--- src/rtl/drum_track_sr_if.sv ---
// Signal bundle for drum_track_sr: track controls in, serial taps, bit counter and word snapshot out.
// WVALID is a one-cycle strobe with no back-pressure; WORD holds its value until the next capture.
interface drum_track_sr_if #(
  parameter int LEN = 8,
  parameter int CH  = 1
);
  localparam int PW = $clog2(LEN);

  logic              HOLD;
  logic              ERASE;
  logic [CH-1:0]     WE;
  logic [CH-1:0]     A;
  logic [CH-1:0]     B;
  logic [CH-1:0]     Q;
  logic [CH-1:0]     _Q;
  logic [PW-1:0]     BITPOS;
  logic              WMARK;
  logic [CH*LEN-1:0] WORD;
  logic              WVALID;

  modport master (
    output HOLD, ERASE, WE, A, B,
    input  Q, _Q, BITPOS, WMARK, WORD, WVALID
  );

  modport slave (
    input  HOLD, ERASE, WE, A, B,
    output Q, _Q, BITPOS, WMARK, WORD, WVALID
  );
endinterface

--- src/rtl/drum_track_sr.sv ---
// Recirculating serial track store: CH tracks of LEN bits sharing one bit-time counter,
// with gated serial write, erase, clock hold and a word snapshot taken at each word end.
module drum_track_sr #(
  parameter int LEN = 8,
  parameter int CH  = 1
) (
  input  logic           CLK,
  input  logic           CLR,
  drum_track_sr_if.slave bus
);
  localparam int            PW   = $clog2(LEN);
  localparam logic [PW-1:0] LAST = PW'(LEN - 1);

  if (LEN < 2) begin : g_len_check
    $error("drum_track_sr: LEN must be at least 2");
  end

  logic [CH-1:0][LEN-1:0] sr;
  logic [CH-1:0][LEN-1:0] sr_next;
  logic [CH-1:0]          din;
  logic [CH-1:0]          q;
  logic [PW-1:0]          bitpos;
  logic [CH*LEN-1:0]      word;
  logic                   wvalid;
  logic                   at_last;

  assign at_last = (bitpos == LAST);

  // Entering bit per track: erase wins, then gated write, else the tap recirculates.
  always_comb begin
    din     = '0;
    sr_next = sr;
    for (int c = 0; c < CH; c++) begin
      if (bus.ERASE) begin
        din[c] = 1'b0;
      end else if (bus.WE[c]) begin
        din[c] = bus.A[c] & bus.B[c];
      end else begin
        din[c] = sr[c][LEN-1];
      end
      sr_next[c] = {sr[c][LEN-2:0], din[c]};
    end
  end

  always_ff @(posedge CLK or negedge CLR) begin
    if (!CLR) begin
      sr     <= '0;
      bitpos <= '0;
      word   <= '0;
      wvalid <= 1'b0;
    end else if (bus.HOLD) begin
      wvalid <= 1'b0;
    end else begin
      sr     <= sr_next;
      bitpos <= at_last ? '0 : bitpos + PW'(1);
      wvalid <= at_last;
      // Snapshot is post-shift so the bit entered at BITPOS 0 lands in the MSB.
      if (at_last) begin
        word <= sr_next;
      end
    end
  end

  always_comb begin
    q = '0;
    for (int c = 0; c < CH; c++) begin
      q[c] = sr[c][LEN-1];
    end
  end

  assign bus.Q      = q;
  assign bus._Q     = ~q;
  assign bus.BITPOS = bitpos;
  assign bus.WMARK  = at_last;
  assign bus.WORD   = word;
  assign bus.WVALID = wvalid;
endmodule
--- src/flat_wrapper.sv ---
// flat-port wrapper written by rule: the top's interface ports become plain ports
module drum_track_sr_flat 
#(
  parameter int LEN = 8,
  parameter int CH  = 1
)
  (CLK, CLR, bus_HOLD, bus_ERASE, bus_WE, bus_A, bus_B, bus_Q, bus__Q, bus_BITPOS, bus_WMARK, bus_WORD, bus_WVALID);
  drum_track_sr_if #(.LEN(LEN), .CH(CH)) bus_i ();
  input  logic CLK;
  input  logic CLR;
  input wire logic [$bits(bus_i.HOLD)-1:0] bus_HOLD;
  input wire logic [$bits(bus_i.ERASE)-1:0] bus_ERASE;
  input wire logic [$bits(bus_i.WE)-1:0] bus_WE;
  input wire logic [$bits(bus_i.A)-1:0] bus_A;
  input wire logic [$bits(bus_i.B)-1:0] bus_B;
  output wire logic [$bits(bus_i.Q)-1:0] bus_Q;
  output wire logic [$bits(bus_i._Q)-1:0] bus__Q;
  output wire logic [$bits(bus_i.BITPOS)-1:0] bus_BITPOS;
  output wire logic [$bits(bus_i.WMARK)-1:0] bus_WMARK;
  output wire logic [$bits(bus_i.WORD)-1:0] bus_WORD;
  output wire logic [$bits(bus_i.WVALID)-1:0] bus_WVALID;
  assign bus_i.HOLD = bus_HOLD;
  assign bus_i.ERASE = bus_ERASE;
  assign bus_i.WE = bus_WE;
  assign bus_i.A = bus_A;
  assign bus_i.B = bus_B;
  assign bus_Q = bus_i.Q;
  assign bus__Q = bus_i._Q;
  assign bus_BITPOS = bus_i.BITPOS;
  assign bus_WMARK = bus_i.WMARK;
  assign bus_WORD = bus_i.WORD;
  assign bus_WVALID = bus_i.WVALID;
  drum_track_sr #(.LEN(LEN), .CH(CH)) u_core (.CLK(CLK), .CLR(CLR), .bus(bus_i));
endmodule
--- config.mk ---
export PLATFORM = ihp-sg13g2
export DESIGN_NAME = drum_track_sr_flat
export DESIGN_NICKNAME = d
export VERILOG_FILES = /design/src/rtl/drum_track_sr_if.sv /design/src/rtl/drum_track_sr.sv /design/src/flat_wrapper.sv
export SDC_FILE = /design/constraint.sdc
export NUM_CORES = 1
export LEC_CHECK = 0
export BUFFER_PORTS_ARGS = -buffer_cell sg13g2_buf_2
export CAP_MARGIN = 15
export CORE_AREA = 20 20 83 86
export CTS_BUF_LIST = sg13g2_buf_4 sg13g2_buf_8 sg13g2_buf_16
export DETAILED_ROUTE_END_ITERATION = 6
export DIE_AREA = 0 0 103 106
export RECOVER_POWER = 50
export SYNTH_ARGS = -nofsm -noshare
export SYNTH_HDL_FRONTEND = slang
export SYNTH_SLANG_ARGS = --single-unit
export TNS_END_PERCENT = 1
--- constraint.sdc ---
create_clock -name CLK -period 0.86 [get_ports CLK]
set_input_delay 0.043 -clock CLK [delete_from_list [all_inputs] [get_ports CLK]]
set_output_delay 0.043 -clock CLK [all_outputs]
set_load 0.005 [all_outputs]
==> flow_summary_export.csv, run 1 <==
group,metric,value,unit
synth,synthMostInstantiatedCell,"dfrbpq_1",
timing,hold_viol,0,
timing,fin_ws,-0.0004641,ns
die,ios,22,
die,core-area,3774,µm²
synth,ys_warn_count,1,
die,n_tap_cell,0,
grt,grt_pass1_wl,3463,µm
critical_path,path_class,"reg2reg",
synth,synthTopCellsByArea,"dfrbpq_1 69%, mux2_1 20%, xnor2_1 3.1%, buf_8 1.7%, nand2b_1 1.3%",
timing,slew_viol_final,0,
timing,drv_fanout,0,
detailed_routing,avgViaCountPerCell,5.289,
synth,synth_top_area_share,68.70,%
synth,ys_top_cells_by_count,"20 x dfrbpq_1, 16 x mux2_1, 3 x xnor2_1",
clock_tree,cts_buffers,5,
synth,avgSynthCellArea,29.10,µm²
critical_path,end_kind,"register",
critical_path,cp.buffers_inverters,1,
die,rows,16,
detailed_routing,wire_per_inst,26.52,µm
timing,fmax,1.162,GHz
timing,period_minus_slack,0.8605,ns
synth,ys_seq_elements,20,
timing,worst_slew_pin_slew,0.2202,ns
critical_path,cp_max_fo,3,
place,portBuffers,21,
status,status,"finished, violations left",
place,pre_cts_ws,-0.003482,ns
critical_path,crit_slowest_cell,"dfrbpq_2",
worst_hold_path,hold_depth,2,
synth,syn_area,1426,µm²
critical_path,crit_cells,4,
grt,track_usage,3.169,%
timing,rsz0062_at_grt,"true",
grt,antenna_found_initial,0,
place,place_hpwl,1689,µm
detailed_routing,drt_wl_total,2201,µm
critical_path,reg2regPathDepth,4,
grt,grt_max_degree,9,
job,cap_violations,0,
critical_path,critPathLaunch,"u_core.bus.BITPOS[1]",
synth,yosysTopAreaCell,"dfrbpq_1",
synth,synth_cell_types,12,
power_and_ir_drop,vdd_drop_max,7.487,mV
finish,nNetsFinal,92,
detailed_routing,drc,0,
die,start_util,37.79,%
clock_tree,clockRootBuffer,"buf_4",
worst_hold_path,worstHoldStart,"bus_HOLD",
timing,fin_crit_sh,100.1,%
clock_tree,cts_tree,"built",
critical_path,path_cells,"and3_1, nor2b_2, buf_1, mux2_1",
timing,relSlewSlack,91.22,%
die,dieWidth,103,µm
synth,synth-main-ff-cell,"dfrbpq_1",
clock_tree,path_clk_slew,0.04,ns
status,violations,"negative setup slack",
timing,hold_ws,0.03500,ns
critical_path,reg2reg_from,"u_core.bus.BITPOS[1]",
die,dieArea,10920,µm²
timing,fin_skew,0.002052,ns
clock_tree,clk_path_buf_depth,2,
detailed_routing,vias,439,
synth,synth_nets,56,
critical_path,cp-start-kind,"register",
clock_tree,postCtsHoldBufs,0,
worst_hold_path,hold_path.class,"in2reg",
place,dp_cells,76,
finish,area_delta_synth_final,23.66,%
die,die-height,106,µm
grt,grt_pass1_vias,527,
power_and_ir_drop,p_leak,135.3,nW
critical_path,max_stage_delay,0.19,ns
place,gp_congestion,0.5432,
clock_tree,cts_num_sinks,20,
critical_path,crit_family,"simple AND/OR/NAND/NOR gates",
detailed_routing,drt_iter0_drc,11,
power_and_ir_drop,powerDensity,1563,nW/µm²
timing,setup_viol,1,
synth,syn_inst,49,
detailed_routing,first_pass_iters,3,
finish,final_cells,83,
clock_tree,clkLatencyLatePin,0.18,ns
critical_path,crit_required,0.93,ns
power_and_ir_drop,report.power.total,2.757,mW
detailed_routing,antenna_left,0,
finish,drive_above_1_share,36.14,%
synth,ys_seq_area_share,68.70,%
finish,fin_util,46.73,%
clock_tree,cts-htree-levels,2,
grt,grt_overflow,0,
finish,diodes,0,
critical_path,cp.arrival,0.93,ns
## worst register-to-register path, delay by kind of cell (launching register included)
family | cells | stage delay [ns]
and+or+nand+nor | 2 | 0.29
DFF | 1 | 0.19
muxes | 1 | 0.16
buffers and inverters | 1 | 0.11
## per-layer routing
metal,vias to the layer above,wire length (µm),GRT usage (%)
Metal2,184,1247,8.184
Metal4,0,0,0
Metal3,0,954,4.970
Metal5,-,0,0
Metal1,255,-,-
## final cells by class
type	count	area, µm²
Inverter	1	5.443
Sequential cell	20	981.6
Timing Repair Buffer	31	295.7
Fill cell	226	2010
Clock buffer	5	72.58
Multi-Input combinational cell	26	408.2
## power by group
group | switching (mW) | internal [mW] | total [mW]
logic | 0.206 | 0.381 | 0.587
clock network | 0.193 | 0.213 | 0.407
registers | 0.0915 | 1.67 | 1.76
## sequential cells by signal, summed over array words and instances (netlist names)
signal	cells
u_core.bus.WVALID	1
u_core.bus.BITPOS	3
u_core.sr	8
u_core.bus.WORD	8
## cell usage in the layout, fill, tap and decap left out, types with 2 or more instances in the layout
| master | n |
|---|---|
| buf_4 | 5 |
| buf_1 | 8 |
| buf_8 | 2 |
| dfrbpq_1 | 19 |
| nand2b_1 | 2 |
| xnor2_1 | 3 |
| mux2_1 | 16 |
| buf_2 | 21 |
## cell families after synthesis
logic type             after synthesis  synth area share (%)
buffers and inverters                3                 2.672
AND/OR/NAND/NOR                      6                 4.580
AO/OA/AOI/OAI                        1                0.6361
multiplexers                        16                 20.36
flip-flops                          20                 68.70
XOR/XNOR                             3                 3.053
## final timing paths
kind	endpoint	slack, ns
worst max-delay path	u_core.bus.WORD[2]	-0.0005
worst min-delay path	u_core.bus.BITPOS[0]	0.04
worst max register to register	u_core.bus.WORD[2]	-0.0005
worst min register to register	u_core.bus.WORD[6]	0.32
max in group asynchronous	u_core.bus.WORD[1]	0.37
min in group asynchronous	u_core.bus.BITPOS[2]	0.21
## stage by stage
stage	cell area, µm²	TNS (ns)
floorplan	1426	0
global placement	1647	0
detailed placement	1647	-0.004412
CTS	1727	-0.03537
global route	1764	-0.1821
finish	1764	-0.0004641
## timing repair
item                                    CTS  global route
resized for setup                         2             3
cloned                                    0             0
setup buffers                             0             2
pin swaps                                 0             1
endpoints found under the setup margin    7             7
No activity file was read; power rests on OpenSTA's default activity.
==> inputs of run 2 (changes only) <==
- clock period: 0.86 -> 0.85 ns (I/O delays scaled with it)
==> flow_summary_export.csv, run 2 (synthesis results as in run 1) <==
group,metric,value,unit
finish,drive_above_1_share,36.14,%
finish,fillers,217,
place,gp_congestion,0.5433,
timing,fin_crit_sh,100.8,%
critical_path,cp.arrival,0.92,ns
die,die-height,106,µm
clock_tree,clk_path_buf_depth,2,
clock_tree,path_clk_slew,0.04,ns
timing,drv_fanout,0,
place,place_hpwl,1681,µm
detailed_routing,drt_wl_total,2192,µm
timing,fin_ws,-0.006702,ns
clock_tree,cts_num_sinks,20,
timing,relSlewSlack,91.05,%
job,cap_violations,0,
die,rows,16,
grt,track_usage,3.304,%
finish,nNetsFinal,92,
finish,diodes,0,
detailed_routing,avgViaCountPerCell,5.470,
finish,mostFrequentLayoutCell,"buf_2",
detailed_routing,wire_per_inst,26.41,µm
timing,period_minus_slack,0.8567,ns
die,ios,22,
die,core-area,3774,µm²
timing,fin_skew,0.0007109,ns
critical_path,cp_max_fo,5,
grt,antenna_found_initial,0,
worst_hold_path,hold_path.class,"in2reg",
critical_path,path_class,"reg2reg",
grt,grt_max_degree,9,
timing,hold_viol,0,
place,portBuffers,21,
finish,fin_util,46.73,%
grt,grt_pass1_wl,3571,µm
status,status,"finished, violations left",
finish,area_delta_synth_final,23.66,%
die,dieArea,10920,µm²
die,n_tap_cell,0,
timing,worst_slew_pin_slew,0.2244,ns
clock_tree,cts-htree-levels,2,
timing,rsz0062_at_grt,"true",
timing,fmax,1.167,GHz
detailed_routing,vias,454,
power_and_ir_drop,powerDensity,1575,nW/µm²
status,violations,"negative setup slack",
timing,hold_ws,0.03989,ns
detailed_routing,drt_iter0_drc,10,
critical_path,end_kind,"register",
critical_path,crit_required,0.92,ns
clock_tree,cts_tree,"built",
grt,grt_overflow,0,
power_and_ir_drop,vdd_drop_max,4.132,mV
critical_path,worst-r2r-setup-slack,-0.007,ns
die,dieWidth,103,µm
timing,slew_viol_final,0,
detailed_routing,first_pass_iters,2,
clock_tree,cts_buffers,5,
detailed_routing,drc,0,
grt,grt_pass1_vias,542,
critical_path,cp-start-kind,"register",
finish,final_cell_mix,"21 x buf_2, 19 x dfrbpq_1, 16 x mux2_1",
clock_tree,postCtsHoldBufs,0,
die,start_util,37.79,%
power_and_ir_drop,p_leak,136.5,nW
clock_tree,clkLatencyLatePin,0.18,ns
clock_tree,clockRootBuffer,"buf_4",
timing,setup_viol,5,
detailed_routing,antenna_left,0,
==> run 2: layout make-up <==
| cell class | count | area [µm²] | area share, % |
|---|---|---|---|
| Multi-Input combinational cell | 26 | 408.2 | 23.15 |
| Clock buffer | 5 | 72.58 | 4.115 |
| Sequential cell | 20 | 981.6 | 55.66 |
| Inverter | 1 | 5.443 | 0.3086 |
| Timing Repair Buffer | 31 | 295.7 | 16.77 |
==> run 2: final timing paths <==
check,depth (start not counted),startpoint,end
setup / recovery,4,u_core.bus.BITPOS[1],u_core.bus.WORD[5]
hold / removal,2,bus_HOLD,u_core.bus.BITPOS[0]
setup reg to reg,4,u_core.bus.BITPOS[1],u_core.bus.WORD[5]
hold reg to reg,1,u_core.bus.WORD[7],u_core.bus.WORD[7]
max in group asynchronous,2,CLR,u_core.sr[1]
min in group asynchronous,1,CLR,u_core.bus.BITPOS[2]
==> run 2: critical path, stage by stage (launching register included) <==
cell	delay (ns)
dfrbpq_2	0.19
and3_1	0.13
nor2b_2	0.16
buf_8	0.11
mux2_1	0.15
==> run 2: power breakdown <==
group | switching, mW | internal [mW]
logic | 0.208 | 0.386
registers | 0.0915 | 1.69
clock network | 0.186 | 0.216
==> run 2: timing repair <==
| item | 4_1_cts | 5_1_grt |
|---|---|---|
| setup endpoints to repair | 7 | 8 |
| setup buffers | 1 | 1 |
| hold endpoints to repair | 0 | 0 |
| resized for setup | 3 | 2 |
| pin swaps | 0 | 1 |
==> run 2: per-stage QoR <==
step	std cells	TNS [ns]	power (mW)	instance area (µm²)	setup WS, ns
CTS	82	-0.02002	2.800	1745	-0.01454
global placement	76	0	2.361	1649	0.01045
detailed placement	76	-0.07186	2.368	1649	-0.01787
global route	83	-0.3327	2.912	1764	-0.05242
finish	83	-0.01951	2.778	1764	-0.006702
floorplan	49	0	2.057	1426	0.02383
==> run 2: routing by layer <==
layer	global-route usage, %	vias up	routed length (µm)
Metal4	0	0	0
Metal5	0	-	0
Metal2	8.322	197	1216
Metal3	5.332	0	976
Metal1	-	257	-
==> inputs of run 3 (changes only) <==
- TNS_END_PERCENT: 1 -> unset
==> flow_summary_export.csv, run 3 (synthesis results as in run 1) <==
group,metric,value,unit
detailed_routing,drc,0,
status,status,"finished, violations left",
clock_tree,cts_tree,"built",
worst_hold_path,worstHoldEndpoint,"u_core.bus.BITPOS[0]",
critical_path,max_stage_delay,0.19,ns
die,die-height,106,µm
clock_tree,cts_num_sinks,20,
worst_hold_path,hold_path.class,"in2reg",
grt,grt_pass1_wl,3585,µm
critical_path,end_kind,"register",
clock_tree,clkLatencyLatePin,0.18,ns
grt,grt_util_metal3,5.332,%
die,dieWidth,103,µm
finish,area_delta_synth_final,24.17,%
status,violations,"negative setup slack",
finish,fin_util,46.92,%
clock_tree,path_clk_slew,0.04,ns
detailed_routing,drt_wl_total,2210,µm
detailed_routing,avgViaCountPerCell,5.452,
critical_path,reg2regPathDepth,4,
detailed_routing,wire_per_inst,26.31,µm
timing,fin_ws,-0.003300,ns
place,dp_cells,76,
die,ios,22,
clock_tree,postCtsHoldBufs,0,
finish,mostFrequentLayoutCell,"buf_2",
die,rows,16,
power_and_ir_drop,swShare,17.49,%
finish,diodes,0,
timing,drv_fanout,0,
grt,grt_pass1_vias,544,
critical_path,cp.arrival,0.92,ns
place,place_hpwl,1681,µm
die,core-area,3774,µm²
grt,grt.busiest_layer,"Metal2",
critical_path,path_class,"reg2reg",
place,gp_congestion,0.5433,
critical_path,rr_endpoint,"u_core.bus.WORD[5]",
critical_path,crit_slowest_cell,"dfrbpq_2",
critical_path,reg2reg_from,"u_core.bus.BITPOS[1]",
clock_tree,cts-htree-levels,2,
detailed_routing,antenna_left,0,
grt,grt_overflow,0,
finish,final_cells,84,
power_and_ir_drop,vdd_drop_max,4.127,mV
die,dieArea,10920,µm²
finish,nNetsFinal,93,
job,cap_violations,0,
detailed_routing,drt_iter0_drc,12,
finish,final_cell_mix,"21 x buf_2, 19 x dfrbpq_1, 16 x mux2_1",
timing,slew_viol_final,0,
timing,fmax,1.172,GHz
timing,relSlewSlack,90.98,%
grt,antenna_found_initial,0,
power_and_ir_drop,powerDensity,1573,nW/µm²
grt,grt_util_metal2,8.368,%
timing,fin_crit_sh,100.4,%
detailed_routing,first_pass_iters,4,
finish,drive_above_1_share,35.71,%
grt,track_usage,3.314,%
clock_tree,clk_path_buf_depth,2,
critical_path,cp-start-kind,"register",
timing,fin_skew,0.001102,ns
power_and_ir_drop,p_leak,136.2,nW
die,start_util,37.79,%
clock_tree,cts_buffers,5,
timing,worst_slew_pin_slew,0.2261,ns
critical_path,cp_max_fo,5,
timing,hold_viol,0,
clock_tree,clockRootBuffer,"buf_4",
critical_path,worst-r2r-setup-slack,-0.003,ns
worst_hold_path,worstHoldStart,"bus_HOLD",
die,n_tap_cell,0,
grt,grt_max_degree,9,
grt,grt_util_metal4,0,%
power_and_ir_drop,comb_power_share,21.6,%
timing,rsz0062_at_grt,"true",
power_and_ir_drop,pwr-share-clk,14.4,%
timing,setup_viol,4,
power_and_ir_drop,p_switching,0.4870,mW
power_and_ir_drop,p_int,2.298,mW
detailed_routing,vias,458,
timing,fin_setup_tns,-0.006728,ns
critical_path,crit_required,0.92,ns
timing,period_minus_slack,0.8533,ns
worst_hold_path,hold_depth,2,
place,portBuffers,21,
critical_path,path_cells,"and3_1, nor2b_2, buf_8, mux2_1",
power_and_ir_drop,seq_power_share,64.0,%
run 3: changes by cell type in the layout (fill, tap and decap cells not counted), sizes merged:
cell | previous run | this run
buf | 36 | 37
run 3: power by group through the flow:
stage                     Combinational (mW)  Sequential [mW]  Clock [mW]
final                                  0.602             1.78       0.401
after global routing                   0.662             1.81       0.446
after CTS                              0.602             1.78       0.422
after detailed placement               0.572             1.80           0
after global placement                 0.567             1.79           0
after floorplan                        0.248             1.81           0
run 3: layout make-up:
| cell class | count | area [µm²] |
|---|---|---|
| repair buffers | 32 | 303.0 |
| fillers | 216 | 2003 |
| inverters | 1 | 5.443 |
| flip-flops and latches | 20 | 981.6 |
| clock buffers | 5 | 72.58 |
| multi-input cells | 26 | 408.2 |
run 3: what timing repair did:
action | in CTS | in global routing
gates resized for setup | 3 | 2
setup endpoints to repair | 7 | 8
setup buffers | 2 | 1
pin swaps | 0 | 1
run 3: metrics by stage:
| step | worst slack, ns | area, µm² | hold WS (ns) | power, mW |
|---|---|---|---|---|
| 6_report | -0.003300 | 1771 | 0.03938 | 2.785 |
| 5_1_grt | -0.05089 | 1771 | 0.03028 | 2.918 |
| 4_1_cts | -0.009297 | 1753 | 0.03296 | 2.807 |
| 3_5_place_dp | -0.01787 | 1649 | 0.2300 | 2.368 |
| 3_3_place_gp | 0.01045 | 1649 | 0.2205 | 2.361 |
| 2_1_floorplan | 0.02383 | 1426 | 0.1395 | 2.057 |
run 3: worst max path at each step:
| stage | startpoint | end | slack [ns] | cells past startpoint |
|---|---|---|---|---|
| global route | u_core.bus.BITPOS[1] | u_core.bus.WORD[5] | -0.05 | 4 |
| finish | u_core.bus.BITPOS[1] | u_core.bus.WORD[5] | -0.003 | 4 |
| CTS | u_core.bus.BITPOS[2] | u_core.bus.WORD[1] | -0.009 | 4 |
| global placement | u_core.bus.BITPOS[2] | u_core.bus.WORD[5] | 0.01 | 4 |
| detailed placement | u_core.bus.BITPOS[2] | u_core.bus.WORD[5] | -0.02 | 4 |
| floorplan | u_core.bus.BITPOS[0] | u_core.bus.WORD[0] | 0.02 | 4 |
run 3: critical path, delay by kind of cell (launching register included):
family                 cells  cell delay [ns]
buffers and inverters      1             0.11
flip-flops                 1             0.19
multiplexers               1             0.15
AND/OR/NAND/NOR            2             0.29
run 3: routing by layer:
layer   routed length (µm)  part of all wire [%]
Metal2                1222                    55
Metal3                 987                    45
Metal4                   0                     0
Metal5                   0                     0
